**src/rtl/main_controller_pkg.sv**
```systemverilog
// Shared encodings for the multicycle main controller: state codes, opcode/funct
// fields, ALU operation selects and ALU operand-B selects.
package main_controller_pkg;

  typedef enum logic [3:0] {
    S_FETCH   = 4'd0,
    S_DECODE  = 4'd1,
    S_LBADDR  = 4'd2,
    S_LBRD    = 4'd3,
    S_SBWR    = 4'd5,
    S_RTYPEEX = 4'd6,
    S_ADDIEX  = 4'd7,
    S_BEQEX   = 4'd8,
    S_JEX     = 4'd9,
    S_ILLEGAL = 4'd15
  } state_e;

  localparam logic [5:0] OP_RTYPE = 6'b000000;
  localparam logic [5:0] OP_LB    = 6'b100000;
  localparam logic [5:0] OP_SB    = 6'b101000;
  localparam logic [5:0] OP_ADDI  = 6'b001000;
  localparam logic [5:0] OP_BEQ   = 6'b000100;
  localparam logic [5:0] OP_J     = 6'b000010;

  localparam logic [5:0] FN_ADD = 6'b100000;
  localparam logic [5:0] FN_SUB = 6'b100010;
  localparam logic [5:0] FN_AND = 6'b100100;
  localparam logic [5:0] FN_OR  = 6'b100101;
  localparam logic [5:0] FN_SLT = 6'b101010;

  localparam logic [2:0] ALU_AND = 3'b000;
  localparam logic [2:0] ALU_OR  = 3'b001;
  localparam logic [2:0] ALU_ADD = 3'b010;
  localparam logic [2:0] ALU_SUB = 3'b110;
  localparam logic [2:0] ALU_SLT = 3'b111;

  localparam logic [1:0] SRCB_REG = 2'b00;
  localparam logic [1:0] SRCB_IMM = 2'b10;

  // DECODE dispatch: anything not recognised lands in the absorbing ILLEGAL state.
  function automatic state_e decode_opcode(input logic [5:0] op);
    case (op)
      OP_RTYPE: decode_opcode = S_RTYPEEX;
      OP_LB:    decode_opcode = S_LBADDR;
      OP_SB:    decode_opcode = S_SBWR;
      OP_ADDI:  decode_opcode = S_ADDIEX;
      OP_BEQ:   decode_opcode = S_BEQEX;
      OP_J:     decode_opcode = S_JEX;
      default:  decode_opcode = S_ILLEGAL;
    endcase
  endfunction

endpackage

```
**src/rtl/main_controller_alu_decoder.sv**
```systemverilog
// R-type funct to ALU operation decode, with a flag for supported funct codes.
module alu_decoder
  import main_controller_pkg::*;
(
  input  logic [5:0] funct,
  output logic [2:0] alucont,
  output logic       legal
);

  always_comb begin
    alucont = ALU_ADD;
    legal   = 1'b1;
    case (funct)
      FN_ADD:  alucont = ALU_ADD;
      FN_SUB:  alucont = ALU_SUB;
      FN_AND:  alucont = ALU_AND;
      FN_OR:   alucont = ALU_OR;
      FN_SLT:  alucont = ALU_SLT;
      default: legal   = 1'b0;
    endcase
  end

endmodule

```
**src/rtl/main_controller.sv**
```systemverilog
// Multicycle main controller FSM: fetch/decode/execute sequencing, memory
// handshake, PC update pulses, per-instruction retire and sticky illegal flag.
module main_controller
  import main_controller_pkg::*;
(
  input  logic       clk,
  input  logic       rst_n,
  input  logic [5:0] opcode,
  input  logic [5:0] funct,
  input  logic       zero,
  input  logic       mem_ack,
  output logic [3:0] state,
  output logic [2:0] alucont,
  output logic       alusrca,
  output logic [1:0] alusrcb,
  output logic       mem_req,
  output logic       iord,
  output logic       ir_write,
  output logic       pc_inc,
  output logic       pc_branch,
  output logic       pc_jump,
  output logic       retire,
  output logic       illegal
);

  state_e     state_q, state_d;
  logic       illegal_q, illegal_d;
  logic [2:0] rtype_alucont;
  logic       funct_legal;

  alu_decoder u_alu_dec (
    .funct   (funct),
    .alucont (rtype_alucont),
    .legal   (funct_legal)
  );

  always_ff @(posedge clk or negedge rst_n) begin
    if (!rst_n) begin
      state_q   <= S_FETCH;
      illegal_q <= 1'b0;
    end else begin
      state_q   <= state_d;
      illegal_q <= illegal_d;
    end
  end

  always_comb begin
    state_d   = state_q;
    alucont   = ALU_ADD;
    alusrca   = 1'b0;
    alusrcb   = SRCB_REG;
    mem_req   = 1'b0;
    iord      = 1'b0;
    ir_write  = 1'b0;
    pc_inc    = 1'b0;
    pc_branch = 1'b0;
    pc_jump   = 1'b0;
    retire    = 1'b0;

    case (state_q)
      S_FETCH: begin
        mem_req = 1'b1;
        if (mem_ack) begin
          ir_write = 1'b1;
          pc_inc   = 1'b1;
          state_d  = S_DECODE;
        end
      end
      S_DECODE: state_d = decode_opcode(opcode);
      S_RTYPEEX: begin
        alusrca = 1'b1;
        alucont = rtype_alucont;
        if (funct_legal) begin
          retire  = 1'b1;
          state_d = S_FETCH;
        end else begin
          state_d = S_ILLEGAL;
        end
      end
      // Loads and stores share address generation and hold it across the wait.
      S_LBADDR, S_SBWR: begin
        alusrca = 1'b1;
        alusrcb = SRCB_IMM;
        mem_req = 1'b1;
        iord    = 1'b1;
        if (mem_ack) begin
          if (state_q == S_SBWR) begin
            retire  = 1'b1;
            state_d = S_FETCH;
          end else begin
            state_d = S_LBRD;
          end
        end
      end
      S_LBRD: begin
        retire  = 1'b1;
        state_d = S_FETCH;
      end
      S_ADDIEX: begin
        alusrca = 1'b1;
        alusrcb = SRCB_IMM;
        retire  = 1'b1;
        state_d = S_FETCH;
      end
      S_BEQEX: begin
        alusrca   = 1'b1;
        alucont   = ALU_SUB;
        pc_branch = zero;
        retire    = 1'b1;
        state_d   = S_FETCH;
      end
      S_JEX: begin
        pc_jump = 1'b1;
        retire  = 1'b1;
        state_d = S_FETCH;
      end
      S_ILLEGAL: state_d = S_ILLEGAL;
      default:   state_d = S_FETCH;
    endcase

    // Reset forces FETCH asynchronously; keep the request and pulses quiet
    // until it releases so an interrupted access is abandoned cleanly.
    if (!rst_n) begin
      mem_req   = 1'b0;
      ir_write  = 1'b0;
      pc_inc    = 1'b0;
      pc_branch = 1'b0;
      pc_jump   = 1'b0;
      retire    = 1'b0;
    end
  end

  assign illegal_d = illegal_q | (state_d == S_ILLEGAL);
  assign state     = state_q;
  assign illegal   = illegal_q;

endmodule

```
**config.mk**
```make
export PLATFORM = ihp-sg13g2
export DESIGN_NAME = main_controller
export DESIGN_NICKNAME = d
export VERILOG_FILES = /design/src/rtl/main_controller_pkg.sv /design/src/rtl/main_controller_alu_decoder.sv /design/src/rtl/main_controller.sv
export SDC_FILE = /design/constraint.sdc
export NUM_CORES = 1
export LEC_CHECK = 0
export BUFFER_PORTS_ARGS = -buffer_cell sg13g2_buf_2
export CORE_AREA = 20 20 83 86
export CTS_BUF_LIST = sg13g2_buf_4 sg13g2_buf_8
export DETAILED_ROUTE_END_ITERATION = 6
export DIE_AREA = 0 0 103 106
export GPL_TIMING_DRIVEN = 0
export PLACE_DENSITY_LB_ADDON = 0.08
export REMOVE_ABC_BUFFERS = 1
export SLEW_MARGIN = 0
export SYNTH_ARGS = -nofsm -noshare
export SYNTH_HDL_FRONTEND = slang
export SYNTH_SLANG_ARGS = --single-unit
```
**constraint.sdc**
```tcl
create_clock -name clk -period 0.9 [get_ports clk]
set_input_delay 0.27 -clock clk [delete_from_list [all_inputs] [get_ports clk]]
set_output_delay 0.27 -clock clk [all_outputs]
set_load 0.005 [all_outputs]
```
==> results of run 1 <==
## through the flow
stage	TNS (ns)	cells	setup slack (ns)	area [um^2]
2_1_floorplan	-0.346	87	-0.111	1000
3_3_place_gp	-3.02	119	-0.337	1290
3_5_place_dp	-3.84	126	-0.398	1340
4_1_cts	-2.73	155	-0.253	1810
5_1_grt	-3.73	154	-0.301	1870
6_report	-2.78	154	-0.251	1870
## registers in the layout (all words and copies together), names as in the netlist
register / count
illegal: 1
state: 4
## cells by family (layout without fill, tap and decap cells)
logic type	count (synthesis)	after routing	synth area share (%)
other	1	1	0.670
and+or+nand+nor	53	53	43.7
DFF	5	5	22.6
AOI/OAI and AO/OA	18	18	17.4
buffers and inverters	14	74	10.9
muxes	2	2	3.35
xor gates and xnor gates	1	1	1.34
## final timing paths
kind,start,to,slack [ns],cells past startpoint
worst max-delay path,state[2]$_DFF_PN0_,pc_branch,-0.25,5
worst min-delay path,illegal$_DFF_PN0_,illegal$_DFF_PN0_,0.32,2
worst max register to register,state[2]$_DFF_PN0_,state[2]$_DFF_PN0_,-0.09,7
worst min register to register,illegal$_DFF_PN0_,illegal$_DFF_PN0_,0.32,2
max in group asynchronous,rst_n,state[3]$_DFF_PN0_,0.54,1
min in group asynchronous,rst_n,state[0]$_DFF_PN0_,0.34,1
## critical path, stage by stage (launching register included)
cell and delay [ns]:
dfrbpq_2 0.21, buf_8 0.09, buf_1 0.08, nand2b_1 0.11, nor4_2 0.13, buf_2 0.11
## Yosys cell counts, drive strengths merged, types with 2 or more instances
library cell,n
mux2,2
nor2b,3
nand3b,2
and2,3
a21oi,6
or3,2
dfrbpq,5
a22oi,3
nor3,9
o21ai,5
nor4,4
inv,7
nor2,9
nand3,2
a221oi,3
nand2b,6
buf,7
nand2,10
or2,2
## final cells by class
cell class	count	area [um^2]
Multi-Input combinational cell	74	806
Fill cell	238	1910
Clock inverter	1	5.44
Inverter	7	38.1
Timing Repair Buffer	63	713
Clock buffer	3	43.5
Sequential cell	5	252
Tie cell	1	7.26
## power by group through the flow
stage / Clock (mW) / Sequential, mW / Combinational (mW)
final: 0.190 / 0.473 / 1.23
after floorplan: 0 / 0.497 / 0.348
after detailed placement: 0 / 0.425 / 0.752
after CTS: 0.189 / 0.468 / 1.11
after global routing: 0.201 / 0.481 / 1.36
after global placement: 0 / 0.545 / 0.589
## layer usage
layer | part of all wire (%) | GRT usage [%]
Metal2 | 55 | 12.4
Metal3 | 44 | 7.08
Metal4 | 1.2 | 0
Metal5 | 0 | 0
## timing repair
action | CTS | global route
setup endpoints to repair | 19 | 18
gates resized for setup | 37 | 12
pin swaps | 13 | 8
setup buffers | 29 | 7
==> impl_metrics.ini, run 1 <==
[run_status]
status = finished with violations
violations = setup timing

[routing]
antenna_left = 0
drt-wirelength-per-cell_um = 22.5
drtPass1Iterations = 4
via_per_inst = 5.47
drc = 0
vias = 842
metal3WireLength_um = 1510
metal2_length_um = 1910
dr_wl_metal4_um = 40
first_iter_violations = 41
drt_wl_total_um = 3460

[floorplanning]
core_um2 = 3770
die_w_um = 103
dieArea_um2 = 10900
die_y_um = 106
nWellTaps = 0
io_pins = 34
initial_core_util_pct = 28.7
rows = 16

[power]
p_total_mw = 1.89
power.leakage_nw = 132
power_frac_comb_pct = 65.0
seqPwrFrac_pct = 25.0
powerDensity_nw_per_um2 = 1010
p_sw_mw = 0.661
ir_worst_vdd_uv = 8100
internal-power_mw = 1.23
pwr-share-clk_pct = 10.0
power.share.switching_pct = 34.9

[timing]
drv_fanout = 0
finalSetupViolCount = 16
rsz0062_at_grt = true
setup_ws_ns = -0.251
relSlewSlack_pct = 90.6
worst_pin_slew_ns = 0.235
hold_slack_ns = 0.325
drv_slew = 0
fmax_mhz = 869
final_hold_viol_count = 0
period_share_pct = 128
fin_skew_ns = 0.00278
min_period_ns = 1.15

[flow_run]
max_cap_violations = 0

[clock_tree]
cts_root_buf = buf_4
clock_latency_ns = 0.16
cts_tree = done
cts_hold_buffers = 0
cts_buffers = 3
clkTransAtPathRegs_ns = 0.03
cts_buffer_depth = 2
htreeDepth = 1
clkSinkCount = 5

[yosys]
yosys_most_used_dff = dfrbpq_1
syn-instance-count = 94
syn_area_um2 = 1080
synth.distinct_cells = 26
synth_area_leader_cell = dfrbpq_1
synth-seq-cells = 5
synth.yosys.seq_area_share_pct = 22.6
yosys-top-cells-area = dfrbpq_1, nor3_1, nand2_1
synth_top_area_share_pct = 22.6
synth.avg_cell_area_um2 = 11.5
ys.warnings.count = 1

[setup_path]
crit_fanout = 6
critical_path_class = reg -> out
cp-start-kind = register
crit_path_end_kind = output pin
crit_arrival_ns = 0.88
required_ns = 0.63

[final_layout]
layout_commonest_cell = buf_2
final_layout_size_suffix_gt1_share_pct = 44.8
final_util_pct = 49.4
area_delta_synth_final_pct = 72.2
final_cell_mix = buf_2, buf_1, inv_1, buf_8
layout.nets = 171
diodes = 0

[global_routing]
antenna_found_initial = 0
grt_pass1_wl_um = 5530
grt_pass1_vias = 933
grt_max_degree = 9
track_usage_pct = 4.67
grt_overflow_total = 0

[worst_hold_path]
hp-class = reg -> reg

[placed_design]
place_congestion = 0.508
dp_hpwl_um = 2400
io_buffers = 32
No activity file was read; power rests on OpenSTA's default activity.
==> run 2: changes to the inputs <==
--- a/config.mk
+++ b/config.mk
@@ -6,4 +6,5 @@
 export NUM_CORES = 1
 export LEC_CHECK = 0
+export ABC_CLOCK_PERIOD_IN_PS = 900
 export BUFFER_PORTS_ARGS = -buffer_cell sg13g2_buf_2
 export CORE_AREA = 20 20 83 86
==> constraint.sdc (replaced) <==
create_clock -name clk -period 0.9 [get_ports clk]
set_input_delay 0.18 -clock clk [delete_from_list [all_inputs] [get_ports clk]]
set_output_delay 0.18 -clock clk [all_outputs]
set_load 0.005 [all_outputs]
==> impl_metrics.ini, run 2 (synthesized netlist as in run 1, its figures left out) <==
[run_status]
status = finished with violations
violations = setup timing

[timing]
rsz0062_at_grt = true
setup_ws_ns = -0.174
drv_fanout = 0
fin_skew_ns = 0.00322
tns_ns = -1.57
finalSetupViolCount = 16
relSlewSlack_pct = 91.2
min_period_ns = 1.07
drv_slew = 0
worst_pin_slew_ns = 0.220
final_hold_viol_count = 0
fmax_mhz = 931
period_share_pct = 119
hold_slack_ns = 0.244

[power]
power.leakage_nw = 133
seqPwrFrac_pct = 25.3
p_total_mw = 1.87
power.share.switching_pct = 34.6
pwr-share-clk_pct = 10.4
internal-power_mw = 1.22
p_sw_mw = 0.645
ir_worst_vdd_uv = 5880
power_frac_comb_pct = 64.3
powerDensity_nw_per_um2 = 1040

[final_layout]
final_layout_size_suffix_gt1_share_pct = 43.0
nFillCells = 249
layout_commonest_cell = buf_2
fin_cells = 149
final_cell_mix = buf_2, buf_1, inv_1, nand2_1
largest_reg_flops = 4
diodes = 0
final_area_um2 = 1800
area_delta_synth_final_pct = 66.0
final_util_pct = 47.6
layout.nets = 166

[floorplanning]
initial_core_util_pct = 28.7
nWellTaps = 0
rows = 16
die_w_um = 103
core_um2 = 3770
io_pins = 34
dieArea_um2 = 10900
die_y_um = 106

[clock_tree]
cts_buffers = 3
clkTransAtPathRegs_ns = 0.03
cts_tree = done
cts_root_buf = buf_4
cts_hold_buffers = 0
htreeDepth = 1
clkSinkCount = 5
cts_buffer_depth = 2
clock_latency_ns = 0.16

[setup_path]
critical-path-top-delay-family = buffers and inverters
crit_path_end_kind = output pin
critPathSlowestCell = dfrbpq_2
crit_arrival_ns = 0.89
crit_fanout = 6
max_stage_delay_ns = 0.21
required_ns = 0.72
critical_path_class = reg -> out
path_cells = buf_8 > buf_1 > nand2b_1 > nor4_2 > buf_2
path_buf_inv = 3
cp-start-kind = register

[placed_design]
io_buffers = 32
placed_cells = 126
dpl_worst_slack_ns = -0.308
placed_area_um2 = 1340
place_congestion = 0.508
dp_hpwl_um = 2400

[routing]
antenna_left = 0
drt_wl_total_um = 3360
first_iter_violations = 32
drc = 0
drt-wirelength-per-cell_um = 22.5
vias = 822
metal3WireLength_um = 1440
dr_wl_metal4_um = 20
metal2_length_um = 1900
drtPass1Iterations = 4
via_per_inst = 5.52

[worst_hold_path]
hp-class = in -> async

[global_routing]
track_usage_pct = 4.33
grt_pass1_vias = 885
grt_overflow_total = 0
grt_pass1_wl_um = 5150
antenna_found_initial = 0
grt_max_degree = 9

[flow_run]
max_cap_violations = 0
run 2: path summary, 6_finish.rpt:
path,start,endpoint,slack [ns],cells past startpoint
max in group asynchronous,rst_n,state[2]$_DFF_PN0_,0.63,1
worst min-delay path,rst_n,state[0]$_DFF_PN0_,0.24,1
worst min register to register,illegal$_DFF_PN0_,illegal$_DFF_PN0_,0.33,2
worst max register to register,state[3]$_DFF_PN0_,illegal$_DFF_PN0_,-0.05,8
min in group clk,mem_ack,state[2]$_DFF_PN0_,0.30,4
worst max-delay path,state[2]$_DFF_PN0_,pc_branch,-0.17,5
run 2: final cells by class:
type	count	area, um^2	share of cell area (%)
clock buffers	3	43.5	2.42
clock inverters	1	5.44	0.303
inverters	7	38.1	2.12
multi-input cells	74	793	44.1
flip-flops and latches	5	252	14.0
tie cells	1	7.26	0.404
repair buffers	58	659	36.6
run 2: repair_timing:
| item | 4_1_cts | 5_1_grt |
|---|---|---|
| setup endpoints to repair | 17 | 17 |
| setup buffers | 20 | 6 |
| pin swaps | 8 | 6 |
| gates resized for setup | 31 | 12 |
run 2: layer usage:
| layer | vias up | share of wire [%] | global-route usage [%] |
|---|---|---|---|
| Metal5 | - | 0 | 0 |
| Metal4 | 0 | 0.60 | 0 |
| Metal3 | 3 | 43 | 6.81 |
| Metal2 | 384 | 57 | 11.1 |
| Metal1 | 435 | - | - |
run 2: power groups by stage:
stage | Combinational, mW | Clock [mW] | Sequential, mW
final | 1.20 | 0.194 | 0.472
after global routing | 1.32 | 0.206 | 0.480
after CTS | 1.05 | 0.189 | 0.468
after detailed placement | 0.752 | 0 | 0.425
after global placement | 0.589 | 0 | 0.545
after floorplan | 0.348 | 0 | 0.497
==> run 3: changes to the inputs <==
Settings changed: GPL_TIMING_DRIVEN 0 to not set.
==> impl_metrics.ini, run 3 (synthesized netlist as in run 1, its figures left out) <==
[run_status]
status = finished with violations
violations = setup timing

[placed_design]
placed_area_um2 = 1560
place_congestion = 0.506
io_buffers = 32
dp_hpwl_um = 2580
dpl_worst_slack_ns = -0.102

[routing]
vias = 814
drt_wl_total_um = 3260
first_iter_violations = 37
drt-wirelength-per-cell_um = 19.9
drtPass1Iterations = 4
via_per_inst = 4.96
antenna_left = 0
drc = 0

[clock_tree]
htreeDepth = 1
cts_tree = done
clkTransAtPathRegs_ns = 0.03
clock_latency_ns = 0.16
cts_buffer_depth = 2
clkSinkCount = 5
cts_buffers = 3
cts_root_buf = buf_4

[final_layout]
largest_reg_flops = 4
layout.nets = 181
final_util_pct = 50.7
area_delta_synth_final_pct = 76.7
multiInputGateArea_um2 = 806
diodes = 0
final_cell_mix = buf_2, buf_1, buf_8
layout_commonest_cell = buf_2
regArea_um2 = 252
nFillCells = 249
final_layout_size_suffix_gt1_share_pct = 45.1
final_area_um2 = 1910

[timing]
fmax_mhz = 964
finalSetupViolCount = 16
fin_skew_ns = 0.00128
setup_ws_ns = -0.138
period_share_pct = 115
drv_fanout = 0
relSlewSlack_pct = 92.3
min_period_ns = 1.04
final_hold_viol_count = 0
tns_ns = -1.42
rsz0062_at_grt = true
drv_slew = 0
worst_pin_slew_ns = 0.194

[global_routing]
grtUsagemetal2_pct = 11.1
grt_max_degree = 9
grt.busiest_layer = Metal2
use_metal3_pct = 7.01
antenna_found_initial = 0
grt_pass1_wl_um = 5210
grt_pass1_vias = 862
track_usage_pct = 4.38
grt_overflow_total = 0
metal4_usage_pct = 0

[power]
power_frac_comb_pct = 67.4
internal-power_mw = 1.34
power.leakage_nw = 126
p_sw_mw = 0.685
power.share.switching_pct = 33.8
ir_worst_vdd_uv = 9560
seqPwrFrac_pct = 23.5
powerDensity_nw_per_um2 = 1060
pwr-share-clk_pct = 9.1

[floorplanning]
die_w_um = 103
dieArea_um2 = 10900
rows = 16
nWellTaps = 0
initial_core_util_pct = 28.7
die_y_um = 106
core_um2 = 3770
io_pins = 34

[worst_hold_path]
hp-class = in -> async

[flow_run]
max_cap_violations = 0

[setup_path]
crit_arrival_ns = 0.86
crit_fanout = 8
crit_path_end_kind = output pin
cp-start-kind = register
required_ns = 0.72
critical_path_class = reg -> out
==> run 3: changes by cell type in the layout (fill, tap and decap cells not counted), sizes merged <==
| cell | change |
|---|---|
| buf | +15 |
==> run 3: path summary, 6_finish.rpt <==
path,to,slack (ns),start,cells after the start
min in group clk,state[2]$_DFF_PN0_,0.30,mem_ack,4
hold / removal,state[1]$_DFF_PN0_,0.26,rst_n,1
max in group asynchronous,state[3]$_DFF_PN0_,0.62,rst_n,1
hold reg to reg,illegal$_DFF_PN0_,0.32,illegal$_DFF_PN0_,2
setup reg to reg,state[1]$_DFF_PN0_,-0.10,state[1]$_DFF_PN0_,7
setup / recovery,mem_req,-0.14,state[2]$_DFF_PN0_,6
==> run 3: repair_timing <==
action                     4_1_cts  5_1_grt
hold buffers                     0        0
setup endpoints to repair       16       17
pin swaps                       14       15
gates resized for setup         32        8
setup buffers                   13        1
==> run 3: per-stage QoR <==
stage               power [mW]  hold slack (ns)  cells
CTS                       1.93            0.256    164
global route              2.19            0.253    164
finish                    2.03            0.256    164
global placement          1.43            0.310    147
floorplan                0.845            0.277     87
detailed placement        1.43            0.304    147
==> run 3: power groups by stage <==
stage	sequential, mW	combinational (mW)	clock (mW)
after global routing	0.491	1.50	0.201
after detailed placement	0.461	0.974	0
final	0.477	1.37	0.184
after CTS	0.481	1.27	0.187
after floorplan	0.497	0.348	0
after global placement	0.459	0.971	0
==> run 3: area by class of cell <==
type / instances / share of cell area, %
clock inverters: 1 / 0.284
multi-input cells: 74 / 42.1
tie cells: 1 / 0.379
repair buffers: 73 / 39.1
clock buffers: 3 / 2.27
inverters: 7 / 2.75
flip-flops and latches: 5 / 13.2
==> run 3: per-layer routing <==
layer | vias to the layer above | part of all wire (%) | routed length [um]
Metal1 | 471 | - | -
Metal2 | 339 | 56 | 1840
Metal5 | - | 0 | 0
Metal4 | 0 | 0.25 | 8
Metal3 | 4 | 44 | 1420
==> run 3: critical path: stages (launching register included) <==
cell	delay, ns
dfrbpq_2	0.20
buf_8	0.09
nand2_2	0.05
or2_1	0.12
nor2b_1	0.07
nor3_1	0.08
buf_2	0.10
